### config.mk
export PLATFORM = ihp-sg13g2
export DESIGN_NAME = seg7_capture_flat
export DESIGN_NICKNAME = d
export VERILOG_FILES = /design/src/rtl/seg7_capture_if.sv /design/src/rtl/seg7_capture.sv /design/src/flat_wrapper.sv
export SDC_FILE = /design/constraint.sdc
export NUM_CORES = 1
export LEC_CHECK = 0
export BUFFER_PORTS_ARGS = -buffer_cell sg13g2_buf_2
export CAP_MARGIN = 20
export CORE_UTILIZATION = 57
export DETAILED_ROUTE_END_ITERATION = 6
export HOLD_SLACK_MARGIN = 0.15
export PLACE_DENSITY_LB_ADDON = 0.3
export SETUP_SLACK_MARGIN = 0.5
export SYNTH_ARGS = -nofsm -noshare
export SYNTH_HDL_FRONTEND = slang
export SYNTH_SLANG_ARGS = --single-unit
### constraint.sdc
create_clock -name clk -period 2.2 [get_ports clk]
set_input_delay 0.33 -clock clk [delete_from_list [all_inputs] [get_ports clk]]
set_output_delay 0.33 -clock clk [all_outputs]
set_load 0.01 [all_outputs]
### src/rtl/seg7_capture_if.sv
// Display-bus bundle for seg7_capture: the sampled segment pattern and clear
// from the bus side, and decoded digit / status toward the consumer.
interface seg7_capture_if;
    logic [6:0] seg_in;
    logic       clr;
    logic [3:0] digit;
    logic       digit_valid;
    logic       blank;
    logic       invalid;
    logic [7:0] change_cnt;
    logic       seq_err;

    modport master (
        output seg_in, clr,
        input  digit, digit_valid, blank, invalid, change_cnt, seq_err
    );

    modport slave (
        input  seg_in, clr,
        output digit, digit_valid, blank, invalid, change_cnt, seq_err
    );
endinterface

### src/rtl/seg7_capture.sv
// seg7_capture: seven-segment receive side. Synchronizes an asynchronous
// segment pattern, qualifies it with a stability window and decodes it back
// to a hex digit, with sticky invalid flag and a saturating change counter.
// Optional sequence check enabled by defining SEG7_CAPTURE_SEQ_CHECK_EN.
module seg7_capture #(
    parameter int unsigned STABLE_CYCLES = 4,
    parameter int unsigned MODULO        = 7
) (
    input logic          clk,
    input logic          rst_n,
    seg7_capture_if.slave bus
);
    localparam logic [7:0] STAB_LAST = 8'(STABLE_CYCLES - 1);

    if (STABLE_CYCLES < 2 || STABLE_CYCLES > 255) begin : g_bad_stable
        $error("seg7_capture: STABLE_CYCLES out of range 2..255");
    end
    if (MODULO < 2 || MODULO > 16) begin : g_bad_modulo
        $error("seg7_capture: MODULO out of range 2..16");
    end

    typedef enum logic [1:0] {IDLE, SETTLE, LOCKED} state_t;

    typedef struct packed {
        logic       ok;
        logic [3:0] digit;
    } dec_t;

    state_t     state, state_nxt;
    logic [6:0] sync1, sync2, cand, cand_nxt, locked;
    logic [7:0] stab, stab_nxt;
    logic       accept;
    dec_t       dec;

    logic [3:0] digit_r;
    logic       digit_valid_r, blank_r, invalid_r;
    logic [7:0] change_cnt_r;

    // Pattern-to-digit lookup for the candidate being qualified.
    always_comb begin
        dec = '{ok: 1'b1, digit: 4'h0};
        case (cand)
            7'h3F: dec.digit = 4'h0;
            7'h06: dec.digit = 4'h1;
            7'h5B: dec.digit = 4'h2;
            7'h4F: dec.digit = 4'h3;
            7'h66: dec.digit = 4'h4;
            7'h6D: dec.digit = 4'h5;
            7'h7D: dec.digit = 4'h6;
            7'h07: dec.digit = 4'h7;
            7'h7F: dec.digit = 4'h8;
            7'h6F: dec.digit = 4'h9;
            7'h77: dec.digit = 4'hA;
            7'h7C: dec.digit = 4'hB;
            7'h39: dec.digit = 4'hC;
            7'h5E: dec.digit = 4'hD;
            7'h79: dec.digit = 4'hE;
            7'h71: dec.digit = 4'hF;
            default: dec.ok = 1'b0;
        endcase
    end

    // State register.
    always_ff @(posedge clk) begin
        if (!rst_n) state <= IDLE;
        else        state <= state_nxt;
    end

    // Any change of the synchronized pattern restarts the window; a full
    // window in SETTLE produces a single accept.
    always_comb begin
        state_nxt = state;
        cand_nxt  = cand;
        stab_nxt  = stab;
        accept    = 1'b0;
        if (sync2 != cand) begin
            cand_nxt  = sync2;
            stab_nxt  = 8'd0;
            state_nxt = SETTLE;
        end else if (state == SETTLE) begin
            if (stab < STAB_LAST) begin
                stab_nxt = stab + 8'd1;
            end else begin
                accept    = 1'b1;
                state_nxt = LOCKED;
            end
        end
    end

    // Input synchronizer, candidate tracking and accept side effects.
    // clr is applied last so it wins over a same-cycle count or invalid set.
    always_ff @(posedge clk) begin
        if (!rst_n) begin
            sync1         <= 7'h00;
            sync2         <= 7'h00;
            cand          <= 7'h00;
            stab          <= 8'd0;
            locked        <= 7'h00;
            digit_r       <= 4'h0;
            digit_valid_r <= 1'b0;
            blank_r       <= 1'b1;
            invalid_r     <= 1'b0;
            change_cnt_r  <= 8'd0;
        end else begin
            sync1         <= bus.seg_in;
            sync2         <= sync1;
            cand          <= cand_nxt;
            stab          <= stab_nxt;
            digit_valid_r <= 1'b0;
            if (accept && cand != locked) begin
                if (dec.ok) begin
                    digit_r       <= dec.digit;
                    digit_valid_r <= 1'b1;
                    blank_r       <= 1'b0;
                    locked        <= cand;
                    if (change_cnt_r != 8'hFF) change_cnt_r <= change_cnt_r + 8'd1;
                end else if (cand == 7'h00) begin
                    blank_r <= 1'b1;
                    locked  <= 7'h00;
                end else begin
                    invalid_r <= 1'b1;
                    locked    <= cand;
                end
            end
            if (bus.clr) begin
                change_cnt_r <= 8'd0;
                invalid_r    <= 1'b0;
            end
        end
    end

    assign bus.digit       = digit_r;
    assign bus.digit_valid = digit_valid_r;
    assign bus.blank       = blank_r;
    assign bus.invalid     = invalid_r;
    assign bus.change_cnt  = change_cnt_r;

`ifdef SEG7_CAPTURE_SEQ_CHECK_EN
    localparam logic [4:0] MOD5 = 5'(MODULO);

    logic [3:0] prev_digit;
    logic       armed, seq_err_r;
    logic [4:0] seq_exp;
    logic       take_digit;

    assign take_digit = accept && (cand != locked) && dec.ok;
    assign seq_exp    = ({1'b0, prev_digit} + 5'd1) % MOD5;

    // Each digit accept after the first must follow the previous one mod
    // MODULO; clr disarms so the following accept starts a new sequence.
    always_ff @(posedge clk) begin
        if (!rst_n) begin
            prev_digit <= 4'h0;
            armed      <= 1'b0;
            seq_err_r  <= 1'b0;
        end else begin
            if (take_digit) begin
                if (armed && {1'b0, dec.digit} != seq_exp) seq_err_r <= 1'b1;
                prev_digit <= dec.digit;
                armed      <= 1'b1;
            end
            if (bus.clr) begin
                armed     <= 1'b0;
                seq_err_r <= 1'b0;
            end
        end
    end

    assign bus.seq_err = seq_err_r;
`else
    assign bus.seq_err = 1'b0;
`endif

endmodule

### src/flat_wrapper.sv
// flat-port wrapper written by rule: the top's interface ports become plain ports
module seg7_capture_flat 
#(
    parameter int unsigned STABLE_CYCLES = 4,
    parameter int unsigned MODULO        = 7
)
  (clk, rst_n, bus_seg_in, bus_clr, bus_digit, bus_digit_valid, bus_blank, bus_invalid, bus_change_cnt, bus_seq_err);
  seg7_capture_if bus_i ();
  input logic clk;
  input logic rst_n;
  input wire logic [$bits(bus_i.seg_in)-1:0] bus_seg_in;
  input wire logic [$bits(bus_i.clr)-1:0] bus_clr;
  output wire logic [$bits(bus_i.digit)-1:0] bus_digit;
  output wire logic [$bits(bus_i.digit_valid)-1:0] bus_digit_valid;
  output wire logic [$bits(bus_i.blank)-1:0] bus_blank;
  output wire logic [$bits(bus_i.invalid)-1:0] bus_invalid;
  output wire logic [$bits(bus_i.change_cnt)-1:0] bus_change_cnt;
  output wire logic [$bits(bus_i.seq_err)-1:0] bus_seq_err;
  assign bus_i.seg_in = bus_seg_in;
  assign bus_i.clr = bus_clr;
  assign bus_digit = bus_i.digit;
  assign bus_digit_valid = bus_i.digit_valid;
  assign bus_blank = bus_i.blank;
  assign bus_invalid = bus_i.invalid;
  assign bus_change_cnt = bus_i.change_cnt;
  assign bus_seq_err = bus_i.seq_err;
  seg7_capture #(.STABLE_CYCLES(STABLE_CYCLES), .MODULO(MODULO)) u_core (.clk(clk), .rst_n(rst_n), .bus(bus_i));
endmodule
### ihp-sg13g2_excerpts/config.mk
# Some lines of ihp-sg13g2/config.mk
# A value set with ?= is a default, which the design's own settings replace.
export DONT_USE_CELLS += \
sg13g2_lgcp_1 \
sg13g2_sighold \
sg13g2_slgcp_1 \
sg13g2_dfrbp_2
export IO_PLACER_V ?= Metal2
export IO_PLACER_H ?= Metal3
export CORE_MARGIN ?= 17.5
export PLACE_DENSITY ?= 0.65
export MIN_ROUTING_LAYER    ?= Metal2
export MAX_ROUTING_LAYER    ?= Metal5
### ihp-sg13g2_excerpts/tech.lef
# Some lines of ihp-sg13g2/lef/sg13g2_tech.lef
LAYER Metal2
  TYPE ROUTING ;
  DIRECTION VERTICAL ;
  PITCH 0.48 ;
  WIDTH 0.20 ;
END Metal2
LAYER Metal3
  TYPE ROUTING ;
  DIRECTION HORIZONTAL ;
  PITCH 0.42 ;
  WIDTH 0.20 ;
END Metal3
LAYER Metal4
  TYPE ROUTING ;
  DIRECTION VERTICAL ;
  PITCH 0.48 ;
  WIDTH 0.20 ;
END Metal4
LAYER Metal5
  TYPE ROUTING ;
  DIRECTION HORIZONTAL ;
  PITCH 0.42 ;
  WIDTH 0.20 ;
END Metal5
# Some lines of ihp-sg13g2/lef/sg13g2_stdcell.lef
SITE CoreSite
  CLASS CORE ;
  SIZE 0.48 BY 3.78 ;
END CoreSite
### ihp-sg13g2_excerpts/setRC.tcl
# Some lines of ihp-sg13g2/setRC.tcl
# kohm/um and pF/um, for estimates until the routed wires are extracted.
set_layer_rc -layer Metal2 -resistance 2.53519E-03 -capacitance 1.69121E-04
set_layer_rc -layer Metal3 -resistance 1.54329E-03 -capacitance 1.82832E-04
set_layer_rc -layer Metal4 -resistance 6.31424E-04 -capacitance 1.66454E-04
set_layer_rc -layer Metal5 -resistance 6.84051E-04 -capacitance 8.57431E-05
set_wire_rc -signal -resistance 2.07259E-03 -capacitance 1.73072E-04
set_wire_rc -clock -resistance 2.48603E-03 -capacitance 1.44812E-04
### ihp-sg13g2_excerpts/cells.lib
/* Excerpt of the cell library that the flow read, with its values unchanged. It holds, for a
   selection of cell families, the type with the most instances after synthesis of run 1. It also
   covers part of the worst setup path after layout of run 1. Delay tables are given for some arcs
   of that path, cut to the rows and columns near its slews and loads. Of an arc's conditions, only
   those that set its delay on the path are kept. Everything else is left out. */
/* ihp-sg13g2/lib/sg13g2_stdcell_typ_1p20V_25C.lib */
library (sg13g2_stdcell_typ_1p20V_25C) {
  delay_model : table_lookup;
  capacitive_load_unit (1,pf);
  leakage_power_unit : "1pW";
  time_unit : "1ns";
  voltage_unit : "1V";
  input_threshold_pct_fall : 50;
  input_threshold_pct_rise : 50;
  nom_temperature : 25;
  nom_voltage : 1.2;
  output_threshold_pct_fall : 50;
  output_threshold_pct_rise : 50;
  slew_lower_threshold_pct_fall : 20;
  slew_lower_threshold_pct_rise : 20;
  slew_upper_threshold_pct_fall : 80;
  slew_upper_threshold_pct_rise : 80;
  operating_conditions (sg13g2_stdcell_typ_1p20V_25C) {
    process : 1;
    temperature : 25;
    voltage : 1.2;
  }
  lu_table_template (TIMING_DELAY_7x7ds1) {
    variable_1 : input_net_transition;
    variable_2 : total_output_net_capacitance;
  }
  cell (sg13g2_a21oi_1) {
    area : 9.072;
    cell_leakage_power : 114.477;
    pin (Y) {
      direction : "output";
      function : "!((A1*A2)+B1)";
    }
    pin (A1) {
      direction : "input";
      capacitance : 0.00301392;
      rise_capacitance : 0.00298592;
      fall_capacitance : 0.00304192;
    }
    pin (A2) {
      direction : "input";
      capacitance : 0.00304949;
      rise_capacitance : 0.00309582;
      fall_capacitance : 0.00300316;
    }
    pin (B1) {
      direction : "input";
      capacitance : 0.00287829;
      rise_capacitance : 0.0029488;
      fall_capacitance : 0.00280779;
    }
  }
  cell (sg13g2_a221oi_1) {
    area : 14.5152;
    pin (Y) {
      direction : "output";
      function : "!((A1*A2)+(B1*B2)+C1)";
      timing () {
        related_pin : "A2";
        timing_sense : negative_unate;
        timing_type : combinational;
        when : "(A1 * B1 * !B2 * !C1)";
        cell_rise (TIMING_DELAY_7x7ds1) {
          index_1 ("0.0966, 0.174, 0.3294");
          index_2 ("0.001, 0.0234");
          values ( \
            "0.148888, 0.349803", \
            "0.16945, 0.373222", \
            "0.200227, 0.415539" \
          );
        }
      }
    }
    pin (A1) {
      direction : "input";
      capacitance : 0.00296655;
      rise_capacitance : 0.00294125;
      fall_capacitance : 0.00299185;
    }
    pin (A2) {
      direction : "input";
      capacitance : 0.00300247;
      rise_capacitance : 0.00305076;
      fall_capacitance : 0.00295419;
    }
    pin (B1) {
      direction : "input";
      capacitance : 0.00292453;
      rise_capacitance : 0.00291621;
      fall_capacitance : 0.00293285;
    }
    pin (B2) {
      direction : "input";
      capacitance : 0.00302059;
      rise_capacitance : 0.00308525;
      fall_capacitance : 0.00295594;
    }
    pin (C1) {
      direction : "input";
      capacitance : 0.0028559;
      rise_capacitance : 0.00293337;
      fall_capacitance : 0.00277843;
    }
  }
  cell (sg13g2_and2_1) {
    area : 9.072;
    cell_leakage_power : 137.61;
    pin (X) {
      direction : "output";
      function : "(A*B)";
    }
    pin (A) {
      direction : "input";
      capacitance : 0.00254256;
      rise_capacitance : 0.00254437;
      fall_capacitance : 0.00254074;
    }
    pin (B) {
      direction : "input";
      capacitance : 0.00253612;
      rise_capacitance : 0.0025895;
      fall_capacitance : 0.00248274;
    }
  }
  cell (sg13g2_and4_1) {
    area : 14.5152;
    pin (X) {
      direction : "output";
      function : "(A*B*C*D)";
      timing () {
        related_pin : "B";
        timing_sense : positive_unate;
        timing_type : combinational;
        cell_rise (TIMING_DELAY_7x7ds1) {
          index_1 ("0.0966, 0.174, 0.3294");
          index_2 ("0.001, 0.0234");
          values ( \
            "0.157046, 0.240545", \
            "0.18056, 0.26552", \
            "0.217087, 0.304998" \
          );
        }
      }
    }
    pin (A) {
      direction : "input";
      capacitance : 0.00236977;
      rise_capacitance : 0.0023564;
      fall_capacitance : 0.00238314;
    }
    pin (B) {
      direction : "input";
      capacitance : 0.00249579;
      rise_capacitance : 0.00253026;
      fall_capacitance : 0.00246131;
    }
    pin (C) {
      direction : "input";
      capacitance : 0.00249119;
      rise_capacitance : 0.00253497;
      fall_capacitance : 0.00244741;
    }
    pin (D) {
      direction : "input";
      capacitance : 0.00249915;
      rise_capacitance : 0.00255237;
      fall_capacitance : 0.00244592;
    }
  }
  cell (sg13g2_buf_2) {
    area : 9.072;
    pin (X) {
      direction : "output";
      function : "A";
      timing () {
        related_pin : "A";
        timing_sense : positive_unate;
        timing_type : combinational;
        cell_rise (TIMING_DELAY_7x7ds1) {
          index_1 ("0.0186, 0.0966, 0.174, 0.3294");
          index_2 ("0.001, 0.0468, 0.078");
          values ( \
            "0.0560683, 0.126202, 0.169967", \
            "0.0935084, 0.164723, 0.20844", \
            "0.117733, 0.190429, 0.234213", \
            "0.152792, 0.229717, 0.272788" \
          );
        }
      }
    }
    pin (A) {
      direction : "input";
      capacitance : 0.00261926;
      rise_capacitance : 0.002663;
      fall_capacitance : 0.00257552;
    }
  }
  cell (sg13g2_dfrbpq_1) {
    area : 48.9888;
    cell_leakage_power : 510.516;
    pin (Q) {
      direction : "output";
      function : "IQ";
      timing () {
        related_pin : "CLK";
        timing_sense : non_unate;
        timing_type : rising_edge;
        cell_rise (TIMING_DELAY_7x7ds1) {
          index_1 ("0.0186, 0.0966");
          index_2 ("0.0234, 0.039");
          values ( \
            "0.221556, 0.264872", \
            "0.259702, 0.303134" \
          );
        }
      }
    }
    pin (CLK) {
      direction : "input";
      capacitance : 0.00276968;
      rise_capacitance : 0.00296935;
      fall_capacitance : 0.00253673;
    }
    pin (D) {
      direction : "input";
      capacitance : 0.00141962;
      rise_capacitance : 0.00140953;
      fall_capacitance : 0.00142972;
    }
    pin (RESET_B) {
      direction : "input";
      capacitance : 0.00508666;
      rise_capacitance : 0.00509659;
      fall_capacitance : 0.00507838;
    }
    ff (IQ,IQN) {
      clear : "RESET_B'";
      clocked_on : "CLK";
      next_state : "D";
    }
  }
  cell (sg13g2_nand2_1) {
    area : 7.2576;
    cell_leakage_power : 81.2456;
    pin (Y) {
      direction : "output";
      function : "!(A*B)";
    }
    pin (A) {
      direction : "input";
      capacitance : 0.00288593;
      rise_capacitance : 0.00292764;
      fall_capacitance : 0.00284422;
    }
    pin (B) {
      direction : "input";
      capacitance : 0.00297812;
      rise_capacitance : 0.00309603;
      fall_capacitance : 0.0028602;
    }
  }
  cell (sg13g2_nand4_1) {
    area : 10.8864;
    pin (Y) {
      direction : "output";
      function : "!(A*B*C*D)";
      timing () {
        related_pin : "D";
        timing_sense : negative_unate;
        timing_type : combinational;
        cell_rise (TIMING_DELAY_7x7ds1) {
          index_1 ("0.0186, 0.0966");
          index_2 ("0.001, 0.0234");
          values ( \
            "0.0341768, 0.100116", \
            "0.0675785, 0.143957" \
          );
        }
      }
    }
    pin (A) {
      direction : "input";
      capacitance : 0.00287103;
      rise_capacitance : 0.00290247;
      fall_capacitance : 0.00283958;
    }
    pin (B) {
      direction : "input";
      capacitance : 0.00301034;
      rise_capacitance : 0.00310698;
      fall_capacitance : 0.00291369;
    }
    pin (C) {
      direction : "input";
      capacitance : 0.00302907;
      rise_capacitance : 0.00313842;
      fall_capacitance : 0.00291972;
    }
    pin (D) {
      direction : "input";
      capacitance : 0.00299934;
      rise_capacitance : 0.00312127;
      fall_capacitance : 0.00287742;
    }
  }
  cell (sg13g2_nor2b_1) {
    area : 9.072;
    pin (Y) {
      direction : "output";
      function : "!(A+!B_N)";
      timing () {
        related_pin : "B_N";
        timing_sense : positive_unate;
        timing_type : combinational;
        cell_rise (TIMING_DELAY_7x7ds1) {
          index_1 ("0.0186, 0.0966, 0.174");
          index_2 ("0.001, 0.0234");
          values ( \
            "0.0718906, 0.203199", \
            "0.105429, 0.236985", \
            "0.126989, 0.258726" \
          );
        }
      }
    }
    pin (A) {
      direction : "input";
      capacitance : 0.00292348;
      rise_capacitance : 0.00299738;
      fall_capacitance : 0.00284958;
    }
    pin (B_N) {
      direction : "input";
      capacitance : 0.00226593;
      rise_capacitance : 0.00229613;
      fall_capacitance : 0.00223574;
    }
  }
  cell (sg13g2_xor2_1) {
    area : 14.5152;
    cell_leakage_power : 184.817;
    pin (X) {
      direction : "output";
      function : "(A^B)";
    }
    pin (A) {
      direction : "input";
      capacitance : 0.00574527;
      rise_capacitance : 0.00581365;
      fall_capacitance : 0.00567688;
    }
    pin (B) {
      direction : "input";
      capacitance : 0.00513561;
      rise_capacitance : 0.00521677;
      fall_capacitance : 0.00505445;
    }
  }
}
-- Word-level counts from Yosys, hierarchy flattened
Index checks and enable logic that the tools add are counted.
Widths: inputs -> output; s select.
- flip-flop bits (word level): 53
- bits in latches: 0
- RAM bits: 0
- ROM bits: 0
- input bits: 10
- output and inout bits: 16
- logic and storage cells: 68
- memories kept: 0
- add/subtract/negate cells: 2
- $mul: 0
- div/mod/pow operators: 0
- magnitude comparators: 1
- equality and inequality tests: 21
- shifts and indexed selects: 0
- muxes and demuxes: 13
- bitwise logic cells: 4
- reductions and logical operators: 15
- operator list (kind ; count):
    $eq 7x7->1 const B ; 12
    $pmux 4 s15 ; 1
    $add 8x1->8 const B ; 2
    $reduce_or 16->1 ; 1
    $eq 7x3->1 const B ; 2
    $eq 7x6->1 const B ; 2
    $mux 7 ; 2
    $ne 7x7->1 ; 2
    $reduce_and 2->1 ; 6
    $mux 1 ; 10
    $lt 8x2->1 const B ; 1
    $ne 8x8->1 const B ; 1
    $logic_not 7->1 ; 1
    $reduce_and 3->1 ; 2
    $not 1->1 ; 4
    $reduce_bool 2->1 ; 2
    $reduce_or 2->1 ; 2
    $eq 2x1->1 const B ; 1
    $ne 2x1->1 const B ; 1
    $logic_and 1x1->1 ; 1

-- Depth between registers and ports, before layout
Gate-level depths: netlist of run 1.
- word-level depth: 6
- mapped depth: 9
- gate-level depth less buffers: 6

-- Worst setup path after synthesis of run 1
OpenSTA, ideal clock, no wires.
- path kind: reg-to-reg
- start point: register u_core.cand[4]
- end point: register u_core.change_cnt_r[3] (netlist: u_core.bus.change_cnt[3])
- setup time: 0.139 ns
- arrival time: 1.195 ns
- path slack: 0.866 ns
- stages on the path, launching flop included: 9
- path buffers: 2
- cells stage by stage: dfrbpq_1 > buf_16 > xnor2_1 > nand4_1 > nor4_2 > and2_1 > buf_8 > nand4_1 > a221oi_1
- word-level cells in the longest chain between the ends: 4
- elaborated cells on any way between the ends: 23
- those cells by class: 18 x eq/ne; 2 x mux; 3 x reduce/logical
- RTL lines (item ; line ; text):
    start, declared ; seg7_capture.sv:30 ; logic [6:0] sync1, sync2, cand, cand_nxt, locked;
    start signal, assigned ; seg7_capture.sv:107 ; cand <= cand_nxt;
    $eq 7x6->1, or another cell as far along ; seg7_capture.sv:42 ; case (cand)
    $reduce_or 16->1 (no line) or $mux 1 (tied branches) ; - ;
    $mux 1 or $logic_and 1x1->1 (tied branches) ; seg7_capture.sv:42, seg7_capture.sv:110 ;
    $reduce_and 3->1 (no line) * ; - ;
    end signal, assigned ; seg7_capture.sv:116 ; if (change_cnt_r != 8'hFF) change_cnt_r <= change_cnt_r + 8'd1;
    end, declared ; seg7_capture.sv:37 ; logic [7:0] change_cnt_r;
Every way passes the cells marked *; elsewhere a longest branch is shown, timed or not.
A chain may end at the register's enable or synchronous reset.

-- Worst setup path in the final report of run 1
- start point: register u_core.cand[1]
- end point: register u_core.change_cnt_r[6] (netlist: u_core.bus.change_cnt[6])
Same word-level chain as after synthesis.

-- The excerpt's cells in the synthesized netlist of run 1
- cells by type (cell ; count ; area of all instances (µm²)):
    dfrbpq_1 ; 53 ; 2596.4
    and2_1 ; 35 ; 317.5
    nand2_1 ; 25 ; 181.4
    a21oi_1 ; 22 ; 199.6
    xor2_1 ; 12 ; 174.2
    nand4_1 ; 9 ; 98.0
    nor2b_1 ; 8 ; 72.6
    a221oi_1 ; 7 ; 101.6
    and4_1 ; 4 ; 58.1
    buf_2 ; 4 ; 36.3
    types not in the excerpt (23) ; 95 ; 1034.2
    total ; 274 ; 4869.8

-- Worst setup path after layout of run 1, arc by arc
With extracted wires. A load is pins plus wire; the timer also models wire resistance, so a delay can differ from the table's value at that load.
- path kind: reg-to-reg
- clock arrival at the launching flip-flop: 0.2305 ns
- arc by arc (cell ; arc ; edge in and out ; wire delay to the input (ns) ; input slew (ns) ; load capacitance (pF) ; cell delay (ns)):
    dfrbpq_1 ; CLK to Q ; rise to rise ; 0.0000 ; 0.0464 ; 0.0373 ; 0.2731
    buf_2 ; A to X ; rise to rise ; 0.0007 ; 0.1563 ; 0.0358 ; 0.1669
    nor2b_1 ; B_N to Y ; rise to rise ; 0.0002 ; 0.0842 ; 0.0126 ; 0.1679
    and4_1 ; B to X ; rise to rise ; 0.0001 ; 0.1240 ; 0.0102 ; 0.2000
    a21oi_1 ; B1 to Y ; rise to fall ; 0.0001 ; 0.0653 ; 0.0080 ; 0.0561
    nand4_1 ; D to Y ; fall to rise ; 0.0001 ; 0.0699 ; 0.0037 ; 0.0648
    buf_2 ; A to X ; rise to rise ; 0.0000 ; 0.0517 ; 0.0153 ; 0.0940
    buf_1 ; A to X ; rise to rise ; 0.0002 ; 0.0425 ; 0.0227 ; 0.1235
    nand4_1 ; A to Y ; rise to fall ; 0.0003 ; 0.0994 ; 0.0058 ; 0.1241
    a221oi_1 ; A2 to Y ; fall to rise ; 0.0001 ; 0.1074 ; 0.0054 ; 0.1914
- arrival time: 1.6942 ns
- data required time: 2.2857 ns
- path slack: 0.5915 ns

==> flow_metrics.py, run 1 <==
metrics = {
    "detailed_routing": {
        "viasPerCell": 5.46,
        "vias": 1999,
        "wl_per_cell_um": 18.9,
        "dr.pass1.iters": 4,
        "drtAntennaViolNets": 0,
        "drcViolationCount": 0,
        "wl_mm": 6.91,
        "drtIter0Drc": 158,
    },
    "clock_tree": {
        "clock_sinks": 53,
        "cts_buffer_depth": 2,
        "clock_latency_ns": 0.23,
        "clock-root-buffer": "buf_4",
        "holdBufCountCts": 0,
        "htreeDepth": 3,
        "cts_tree": "built",
        "clkTransAtPathRegs_ns": 0.05,
        "numCtsBuffers": 9,
    },
    "global_routing": {
        "overflow": 0,
        "grt_pass1_vias": 2040,
        "grt_usage_pct": 6.40,
        "grt_max_degree": 9,
        "antenna_found_initial": 0,
        "grt_first_pass_wirelength_mm": 11.7,
    },
    "floorplan": {
        "die_x_um": 127,
        "pin_count": 26,
        "core_area_um2": 8360,
        "initial_utilization_pct": 58.2,
        "dieArea_um2": 16200,
        "tap_cells": 0,
        "rows": 24,
        "die_y_um": 127,
    },
    "timing": {
        "rsz0062_at_grt": "true",
        "setup_tns_ns": 0,
        "drv_fanout": 0,
        "finalCritPeriodShare_pct": 73.1,
        "relSlewSlack_pct": 90.0,
        "fin_ws_ns": 0.591,
        "worst-slew-pin-transition_ns": 0.250,
        "max_freq_mhz": 622,
        "hold_viol": 0,
        "slew_violations": 0,
        "fin_crit_ns": 1.61,
        "setup_viol": 0,
        "fin_skew_ns": 0.00717,
    },
    "status": {
        "status": "finished, final reports clean",
    },
    "place": {
        "dpl.hpwl_mm": 5.31,
        "place_ws_ns": 0.425,
        "place_congestion": 0.473,
        "numPortBuffers": 24,
        "dpl_cell_area_um2": 5300,
    },
    "pwr": {
        "vdd_drop_max_v": 0.00278,
        "leakage_nw": 201,
        "power_mw": 1.74,
        "powerDensity_nw_per_um2": 317,
    },
    "synth": {
        "synth_area_per_cell_um2": 17.8,
        "ys_types": 33,
        "ys_seq_area_share_pct": 53.3,
        "yosysWarnings": 1,
        "netlist_area_um2": 4870,
        "synth_top_area_cell": "dfrbpq_1",
        "syn_inst": 274,
        "synth.area.top_cells": "dfrbpq_1 53%, and2_1 6.5%, a21oi_1 4.1%",
        "synth_seq_cells": 53,
        "synth_top_area_share_pct": 53.3,
    },
    "setup_path": {
        "start_kind": "flop",
        "endpoint_kind": "flop",
        "crit_type": "reg -> reg",
        "critPathRequiredTime_ns": 2.29,
        "cp.arrival_ns": 1.69,
        "critPathMaxFanout": 8,
    },
    "flow_run": {
        "cap_violations": 0,
    },
    "finish": {
        "diodes": 0,
        "area_growth_pct": 12.7,
        "layout_common_cells": "53 x tiehi, 52 x dfrbpq_1, 34 x and2_1",
        "drive_gt1_share_pct": 11.7,
        "n_fill_cell": 431,
        "fin_nets": 375,
        "seqCellArea_um2": 2600,
        "layout_commonest_cell": "tiehi",
        "multiInputGateArea_um2": 1900,
        "fin_area_um2": 5490,
    },
    "worst_hold_path": {
        "hp-class": "in -> reg",
    },
}
[synth_stat cells (all sizes together)]
master,n
nand3,6
a21oi,22
or3,1
dfrbpq,53
tielo,1
a21o,2
nor2b,8
nand4,9
xnor2,4
o21ai,9
a221oi,7
buf,20
nand3b,2
and3,5
nor4,9
nor2,8
or2,4
xor2,12
or4,2
and4,4
nand2b,4
tiehi,1
nor3,8
a22oi,1
and2,35
nand2,26
inv,11
[worst paths after layout]
| check | slack [ns] | cells past startpoint | endpoint | startpoint |
|---|---|---|---|---|
| worst max-delay path | 0.59 | 9 | u_core.bus.change_cnt[6]$_SDFFE_PP0P_ | u_core.cand[1]$_SDFFE_PN0P_ |
| worst max register to register | 0.59 | 9 | u_core.bus.change_cnt[6]$_SDFFE_PP0P_ | u_core.cand[1]$_SDFFE_PN0P_ |
| worst min register to register | 0.26 | 1 | u_core.sync2[4]$_SDFF_PN0_ | u_core.sync1[4]$_SDFF_PN0_ |
| worst min-delay path | 0.25 | 2 | u_core.sync1[4]$_SDFF_PN0_ | bus_seg_in[4] |
[layout make-up]
| cell class | count | share of cell area (%) |
|---|---|---|
| flip-flops and latches | 53 | 47.3 |
| clock inverters | 3 | 0.297 |
| multi-input cells | 188 | 34.5 |
| repair buffers | 48 | 7.24 |
| tie cells | 54 | 7.14 |
| inverters | 11 | 1.09 |
| clock buffers | 9 | 2.38 |
[through the flow]
step	utilization (%)	hold WS (ns)	instances
after CTS	65.2	0.236	363
final	65.7	0.247	366
after global placement	63.4	0.250	350
after global routing	65.7	0.213	366
after detailed placement	63.4	0.251	350
after floorplan	-	0.249	326
[what timing repair did]
action                                  in CTS  in global routing
endpoints found under the setup margin       7                 16
pin swaps                                    1                  1
resized for setup                            0                  6
setup buffers                                1                  3
[per-layer routing]
| layer | global-route usage, % | wire length, µm |
|---|---|---|
| Metal3 | 9.55 | 2940 |
| Metal4 | 0.177 | 135 |
| Metal2 | 16.8 | 3840 |
| Metal5 | 0 | 0 |
[cells by family (layout without fill, tap and decap cells)]
kind of cell	count (synthesis)	count (layout)	share of synthesized area (%)
AOI/OAI and AO/OA	41	41	8.61
other	2	54	0.298
and+or+nand+nor	131	131	25.4
xor gates and xnor gates	16	16	4.77
buffers and inverters	31	71	7.60
DFF	53	53	53.3
[state kept, by name (all words and copies together), names as in the netlist]
register / count
u_core.sync2: 7
u_core.stab: 8
u_core.sync1: 7
u_core.bus.change_cnt: 8
u_core.state: 2
u_core.bus.blank: 1
u_core.bus.digit: 4
u_core.bus.invalid: 1
u_core.locked: 7
u_core.cand: 7
u_core.bus.digit_valid: 1
[report_power, final]
group / internal (mW) / switching [mW]
Sequential: 1.31 / 0.00786
Clock: 0.155 / 0.197
Combinational: 0.0266 / 0.0400
Total: 1.50 / 0.244
[critical path, stage by stage, from the launching register on]
cell and delay [ns]:
dfrbpq_1 0.27, buf_2 0.17, nor2b_1 0.17, and4_1 0.20
a21oi_1 0.06, nand4_1 0.06, buf_2 0.09, buf_1 0.12
nand4_1 0.12, a221oi_1 0.19
Note: power is estimated with default switching activity, not from simulation.
==> inputs of run 2 (changes only) <==
--- a/config.mk
+++ b/config.mk
@@ -5,9 +5,10 @@
 export SDC_FILE = /design/constraint.sdc
 export NUM_CORES = 1
 export LEC_CHECK = 0
+export ABC_AREA = 1
 export BUFFER_PORTS_ARGS = -buffer_cell sg13g2_buf_2
 export CAP_MARGIN = 20
-export CORE_UTILIZATION = 57
+export CORE_UTILIZATION = 53
 export DETAILED_ROUTE_END_ITERATION = 6
 export HOLD_SLACK_MARGIN = 0.15
 export PLACE_DENSITY_LB_ADDON = 0.3
==> constraint.sdc (replaced) <==
create_clock -name clk -period 1.46 [get_ports clk]
set_input_delay 0.219 -clock clk [delete_from_list [all_inputs] [get_ports clk]]
set_output_delay 0.219 -clock clk [all_outputs]
set_load 0.01 [all_outputs]
==> flow_metrics.py, run 2 <==
metrics = {
    "timing": {
        "max_freq_mhz": 780,
        "drv_fanout": 0,
        "setup_viol": 0,
        "finalCritPeriodShare_pct": 87.8,
        "fin_skew_ns": 0.00657,
        "hold_viol": 0,
        "setup_tns_ns": 0,
        "relSlewSlack_pct": 88.7,
        "fin_crit_ns": 1.28,
        "worst-slew-pin-transition_ns": 0.282,
        "slew_violations": 0,
        "rsz0062_at_grt": "true",
    },
    "synth": {
        "synth_top_area_share_pct": 55.1,
        "synthMuxAreaShare_pct": 0,
        "synth_comb_area_leader": "simple AND/OR/NAND/NOR gates",
        "synth.area.top_cells": "dfrbpq_1 55%, nand2_1 10%, nor2_1 6.0%",
        "synth_area_per_cell_um2": 15.3,
        "synth_top_area_cell": "dfrbpq_1",
        "ys.flop_type": "dfrbpq_1",
        "yosysMostFrequentCell": "nand2_1",
        "synth_seq_cells": 53,
        "netlist_area_um2": 4710,
        "yosysWarnings": 1,
        "synth-xor-area-share_pct": 5.85,
        "synth_simple_gate_area_share_pct": 25.5,
        "ys_seq_area_share_pct": 55.1,
        "ys_types": 25,
        "synth.top_cells.by_count": "67 x nand2_1, 53 x dfrbpq_1, 43 x inv_1",
        "synth_compound_area_share_pct": 6.66,
        "syn_inst": 308,
    },
    "floorplan": {
        "tap_cells": 0,
        "die_x_um": 129,
        "core_area_um2": 8490,
        "rows": 24,
        "initial_utilization_pct": 55.5,
        "die_y_um": 129,
        "dieArea_um2": 16700,
        "pin_count": 26,
    },
    "place": {
        "numPortBuffers": 24,
        "place_congestion": 0.505,
        "dpl.hpwl_mm": 5.70,
    },
    "finish": {
        "drive_gt1_share_pct": 24.8,
        "layout_common_cells": "59 x buf_1, 53 x tiehi, 48 x nand2_1",
        "final_util_pct": 74.3,
        "diodes": 0,
        "layout_commonest_cell": "buf_1",
        "fin_nets": 473,
        "n_fill_cell": 373,
        "area_growth_pct": 33.8,
    },
    "detailed_routing": {
        "drtAntennaViolNets": 0,
        "wl_metal2_mm": 4.84,
        "drcViolationCount": 0,
        "dr_wl_metal3_mm": 3.25,
        "vias": 2334,
        "wl_per_cell_um": 18.4,
        "wl_mm": 8.60,
        "drtIter0Drc": 134,
        "viasPerCell": 5.00,
        "wl_metal4_um": 508,
        "dr.pass1.iters": 4,
    },
    "global_routing": {
        "grt_first_pass_wirelength_mm": 13.7,
        "grt_pass1_vias": 2341,
        "antenna_found_initial": 0,
        "grt_usage_pct": 7.39,
        "grt_max_degree": 9,
        "overflow": 0,
    },
    "clock_tree": {
        "clock_sinks": 53,
        "numCtsBuffers": 9,
        "cts_tree": "built",
        "clock-root-buffer": "buf_4",
        "clock_latency_ns": 0.24,
        "htreeDepth": 3,
        "clkTransAtPathRegs_ns": 0.05,
        "cts_buffer_depth": 2,
    },
    "pwr": {
        "leakage_nw": 175,
        "powerDensity_nw_per_um2": 428,
        "vdd_drop_max_v": 0.00418,
        "power_mw": 2.70,
    },
    "setup_path": {
        "critPathMaxFanout": 6,
        "crit_slowest_cell": "dfrbpq_2",
        "cp.arrival_ns": 1.39,
        "path_cells": "buf_1 > nor3_1 > nand2_1 > nand3_1 > buf_1 > buf_1 > buf_1 > buf_1 > buf_1 > o21ai_1 > a21oi_1",
        "start_kind": "flop",
        "worst_path_most_repeated_cell": "buf_1",
        "critical_path.max_stage_delay_ns": 0.22,
        "crit_type": "reg -> reg",
        "endpoint_kind": "flop",
        "critPathRequiredTime_ns": 1.57,
    },
    "status": {
        "status": "finished, final reports clean",
    },
    "flow_run": {
        "cap_violations": 0,
    },
    "worst_hold_path": {
        "hp-class": "in -> reg",
    },
}
## run 2: layout make-up
type	count	area, µm²	share of cell area (%)
clock buffer	12	152	2.42
clock inverter	3	16.3	0.259
inverter	45	270	4.29
multi-input combinational	202	1970	31.2
sequential	53	2610	41.5
tie	54	392	6.22
timing repair buffer	98	893	14.2
## run 2: kinds of logic after synthesis
family	after synthesis
compound gates	34
xor+xnor	19
buf+inv	51
flops	53
other cells	2
simple gates	149
## run 2: metal layers
layer   GRT usage [%]  vias to the layer above  share of wire (%)
Metal3           10.3                      102                 38
Metal2           20.2                      975                 56
Metal4          0.315                        0                5.9
Metal1              -                     1257                  -
Metal5              0                        -                  0
## run 2: power breakdown
| part | internal, mW | switching (mW) |
|---|---|---|
| registers | 1.98 | 0.0124 |
| logic | 0.0574 | 0.0786 |
| clock network | 0.257 | 0.312 |
## run 2: worst max-delay path, delay by kind of cell (launching register included)
family	cells	cell delay, ns
simple gates	3	0.36
compound gates	2	0.13
buf+inv	6	0.44
flops	1	0.22
## run 2: worst paths after layout
path	from	to	slack, ns	cells after the start
worst max-delay path	u_core.cand[5]$_SDFFE_PN0P_	u_core.bus.digit[3]$_SDFFE_PN0P_	0.18	11
worst min-delay path	rst_n	u_core.bus.blank$_SDFFE_PN1P_	0.17	2
worst max register to register	u_core.cand[5]$_SDFFE_PN0P_	u_core.bus.digit[3]$_SDFFE_PN0P_	0.18	11
worst min register to register	u_core.sync1[4]$_SDFF_PN0_	u_core.sync2[4]$_SDFF_PN0_	0.26	2
## run 2: timing repair
item	CTS	global route
hold buffers	7	0
hold endpoints to repair	7	0
resized for setup	27	35
endpoints found under the setup margin	30	32
setup buffers	43	16
pin swaps	21	22
## run 2: through the flow
step                area (µm²)  worst slack (ns)  hold WS (ns)  instances
finish                    6310             0.177         0.168        467
global route              6310            0.0611         0.159        467
CTS                       6040             0.250         0.157        451
detailed placement        5330             0.146         0.247        386
global placement          5330             0.177         0.243        386
floorplan                 5120             0.335         0.241        360
==> inputs of run 3 (changes only) <==
--- a/config.mk
+++ b/config.mk
@@ -11,7 +11,7 @@
 export CORE_UTILIZATION = 53
 export DETAILED_ROUTE_END_ITERATION = 6
 export HOLD_SLACK_MARGIN = 0.15
-export PLACE_DENSITY_LB_ADDON = 0.3
+export PLACE_DENSITY = 0.78
 export SETUP_SLACK_MARGIN = 0.5
 export SYNTH_ARGS = -nofsm -noshare
 export SYNTH_HDL_FRONTEND = slang
==> flow_metrics.py, run 3 (synthesis results as in run 2) <==
metrics = {
    "global_routing": {
        "grt_pass1_vias": 2226,
        "grt_usage_pct": 7.15,
        "overflow": 0,
        "antenna_found_initial": 0,
        "grt_first_pass_wirelength_mm": 13.2,
        "grt_max_degree": 9,
    },
    "finish": {
        "fin_nets": 472,
        "multiInputGateArea_um2": 1970,
        "fin_area_um2": 6440,
        "area_growth_pct": 36.8,
        "seqCellArea_um2": 2610,
        "layout_commonest_cell": "tiehi",
        "drive_gt1_share_pct": 25.9,
        "layout_common_cells": "53 x tiehi, 51 x buf_1, 48 x nand2_1",
        "n_fill_cell": 370,
        "final_util_pct": 75.9,
        "diodes": 0,
    },
    "setup_path": {
        "critPathTopFamily": "simple AND/OR/NAND/NOR gates",
        "r2r_cells": 11,
        "path_cells": "buf_1 > xnor2_1 > nand3_1 > nor2_2 > nand2_2 > nor2_2 > buf_2 > nand3_1 > buf_1 > nand2_2 > a21oi_2",
        "crit_buf_inv": 3,
        "critPathRequiredTime_ns": 1.58,
        "worstSetupPathDepth": 11,
        "crit_type": "reg -> reg",
        "critPathCapture": "u_core.bus.change_cnt[3]$_SDFFE_PP0P_",
        "r2r-start": "u_core.cand[4]$_SDFFE_PN0P_",
        "reg2reg_slack_ns": 0.08,
        "start_kind": "flop",
        "cp.arrival_ns": 1.50,
        "endpoint_kind": "flop",
        "critPathMaxFanout": 3,
        "crit_slowest_cell": "dfrbpq_2",
        "startpoint": "u_core.cand[4]$_SDFFE_PN0P_",
        "critical_path.max_stage_delay_ns": 0.22,
        "worstReg2RegEnd": "u_core.bus.change_cnt[3]$_SDFFE_PP0P_",
    },
    "clock_tree": {
        "htreeDepth": 3,
        "cts_tree": "built",
        "clock_latency_ns": 0.24,
        "clock_sinks": 53,
        "clock-root-buffer": "buf_4",
        "clkTransAtPathRegs_ns": 0.05,
        "cts_buffer_depth": 2,
        "numCtsBuffers": 9,
    },
    "timing": {
        "slew_violations": 0,
        "fin_crit_ns": 1.38,
        "fin_ws_ns": 0.0762,
        "setup_viol": 0,
        "hold_viol": 0,
        "drv_fanout": 0,
        "rsz0062_at_grt": "true",
        "finalCritPeriodShare_pct": 94.8,
        "max_freq_mhz": 723,
        "whs_ns": 0.210,
        "fin_skew_ns": 0.00834,
        "relSlewSlack_pct": 92.1,
        "worst-slew-pin-transition_ns": 0.198,
    },
    "flow_run": {
        "cap_violations": 0,
    },
    "detailed_routing": {
        "drtAntennaViolNets": 0,
        "drcViolationCount": 0,
        "wl_metal2_mm": 5.09,
        "dr_wl_metal3_mm": 3.37,
        "wl_mm": 8.89,
        "dr.pass1.iters": 4,
        "vias": 2373,
        "drtIter0Drc": 163,
        "wl_metal4_um": 438,
        "viasPerCell": 5.08,
        "wl_per_cell_um": 19.0,
    },
    "status": {
        "status": "finished, final reports clean",
    },
    "place": {
        "dpl.hpwl_mm": 5.56,
        "place_congestion": 0.492,
        "place_ws_ns": 0.108,
        "dpl_cell_area_um2": 5350,
        "numPortBuffers": 24,
    },
    "pwr": {
        "powerDensity_nw_per_um2": 420,
        "leakage_nw": 169,
        "vdd_drop_max_v": 0.00546,
    },
    "floorplan": {
        "tap_cells": 0,
        "initial_utilization_pct": 55.5,
        "dieArea_um2": 16700,
        "die_x_um": 129,
        "pin_count": 26,
        "rows": 24,
        "die_y_um": 129,
        "core_area_um2": 8490,
    },
    "worst_hold_path": {
        "hp-class": "in -> reg",
    },
}
==> run 3: cell types whose count changed in the layout (fill, tap and decap cells not counted), sizes merged <==
cell	before	now
buf	103	102
dlygate4sd3	7	8
==> run 3: worst reg2reg max path, delay by kind of cell (launching register included) <==
family	cells	stage delay, ns
simple gates	6	0.59
compound gates	1	0.06
buf+inv	3	0.30
xor+xnor	1	0.09
flops	1	0.22
==> run 3: per-stage QoR <==
stage | setup TNS, ns | instances | power (mW)
detailed placement | 0 | 388 | 2.11
global placement | 0 | 388 | 2.11
global route | -0.0127 | 467 | 2.79
finish | 0 | 467 | 2.71
CTS | 0 | 442 | 2.70
floorplan | 0 | 360 | 2.09
==> run 3: how the worst min path moves through the flow <==
stage / slack, ns / cells past startpoint / endpoint / startpoint
after floorplan: 0.24 / 2 / u_core.sync2[0]$_SDFF_PN0_ / u_core.sync1[0]$_SDFF_PN0_
after global placement: 0.24 / 2 / u_core.sync2[3]$_SDFF_PN0_ / u_core.sync1[3]$_SDFF_PN0_
after detailed placement: 0.25 / 2 / u_core.sync2[6]$_SDFF_PN0_ / u_core.sync1[6]$_SDFF_PN0_
after CTS: 0.16 / 2 / u_core.bus.blank$_SDFFE_PN1P_ / rst_n
after global routing: 0.19 / 3 / u_core.state[1]$_SDFFE_PP0P_ / rst_n
final: 0.21 / 4 / u_core.bus.change_cnt[6]$_SDFFE_PP0P_ / bus_clr
==> run 3: power by group <==
part           total (mW)  switching, mW  internal (mW)
registers            1.99         0.0114           1.98
clock network       0.577          0.313          0.264
logic               0.138         0.0806         0.0570
==> run 3: timing repair <==
item,in CTS,in global routing
setup buffers,31,24
resized for setup,37,36
pin swaps,21,25
hold buffers,7,1
endpoints found under the hold margin,7,1
endpoints found under the setup margin,30,32
==> run 3: cell type report <==
class,instances,share of cell area [%]
inverter,45,4.36
clock buffer,13,2.48
sequential,53,40.6
tie,54,6.08
clock inverter,3,0.253
timing repair buffer,97,15.7
multi-input combinational,202,30.6
==> run 3: routing by layer <==
| metal | part of all wire (%) | global-route usage [%] | vias to the layer above |
|---|---|---|---|
| Metal1 | - | - | 1262 |
| Metal5 | 0 | 0 | - |
| Metal3 | 38 | 10.0 | 69 |
| Metal4 | 4.9 | 0.400 | 0 |
| Metal2 | 57 | 19.3 | 1042 |
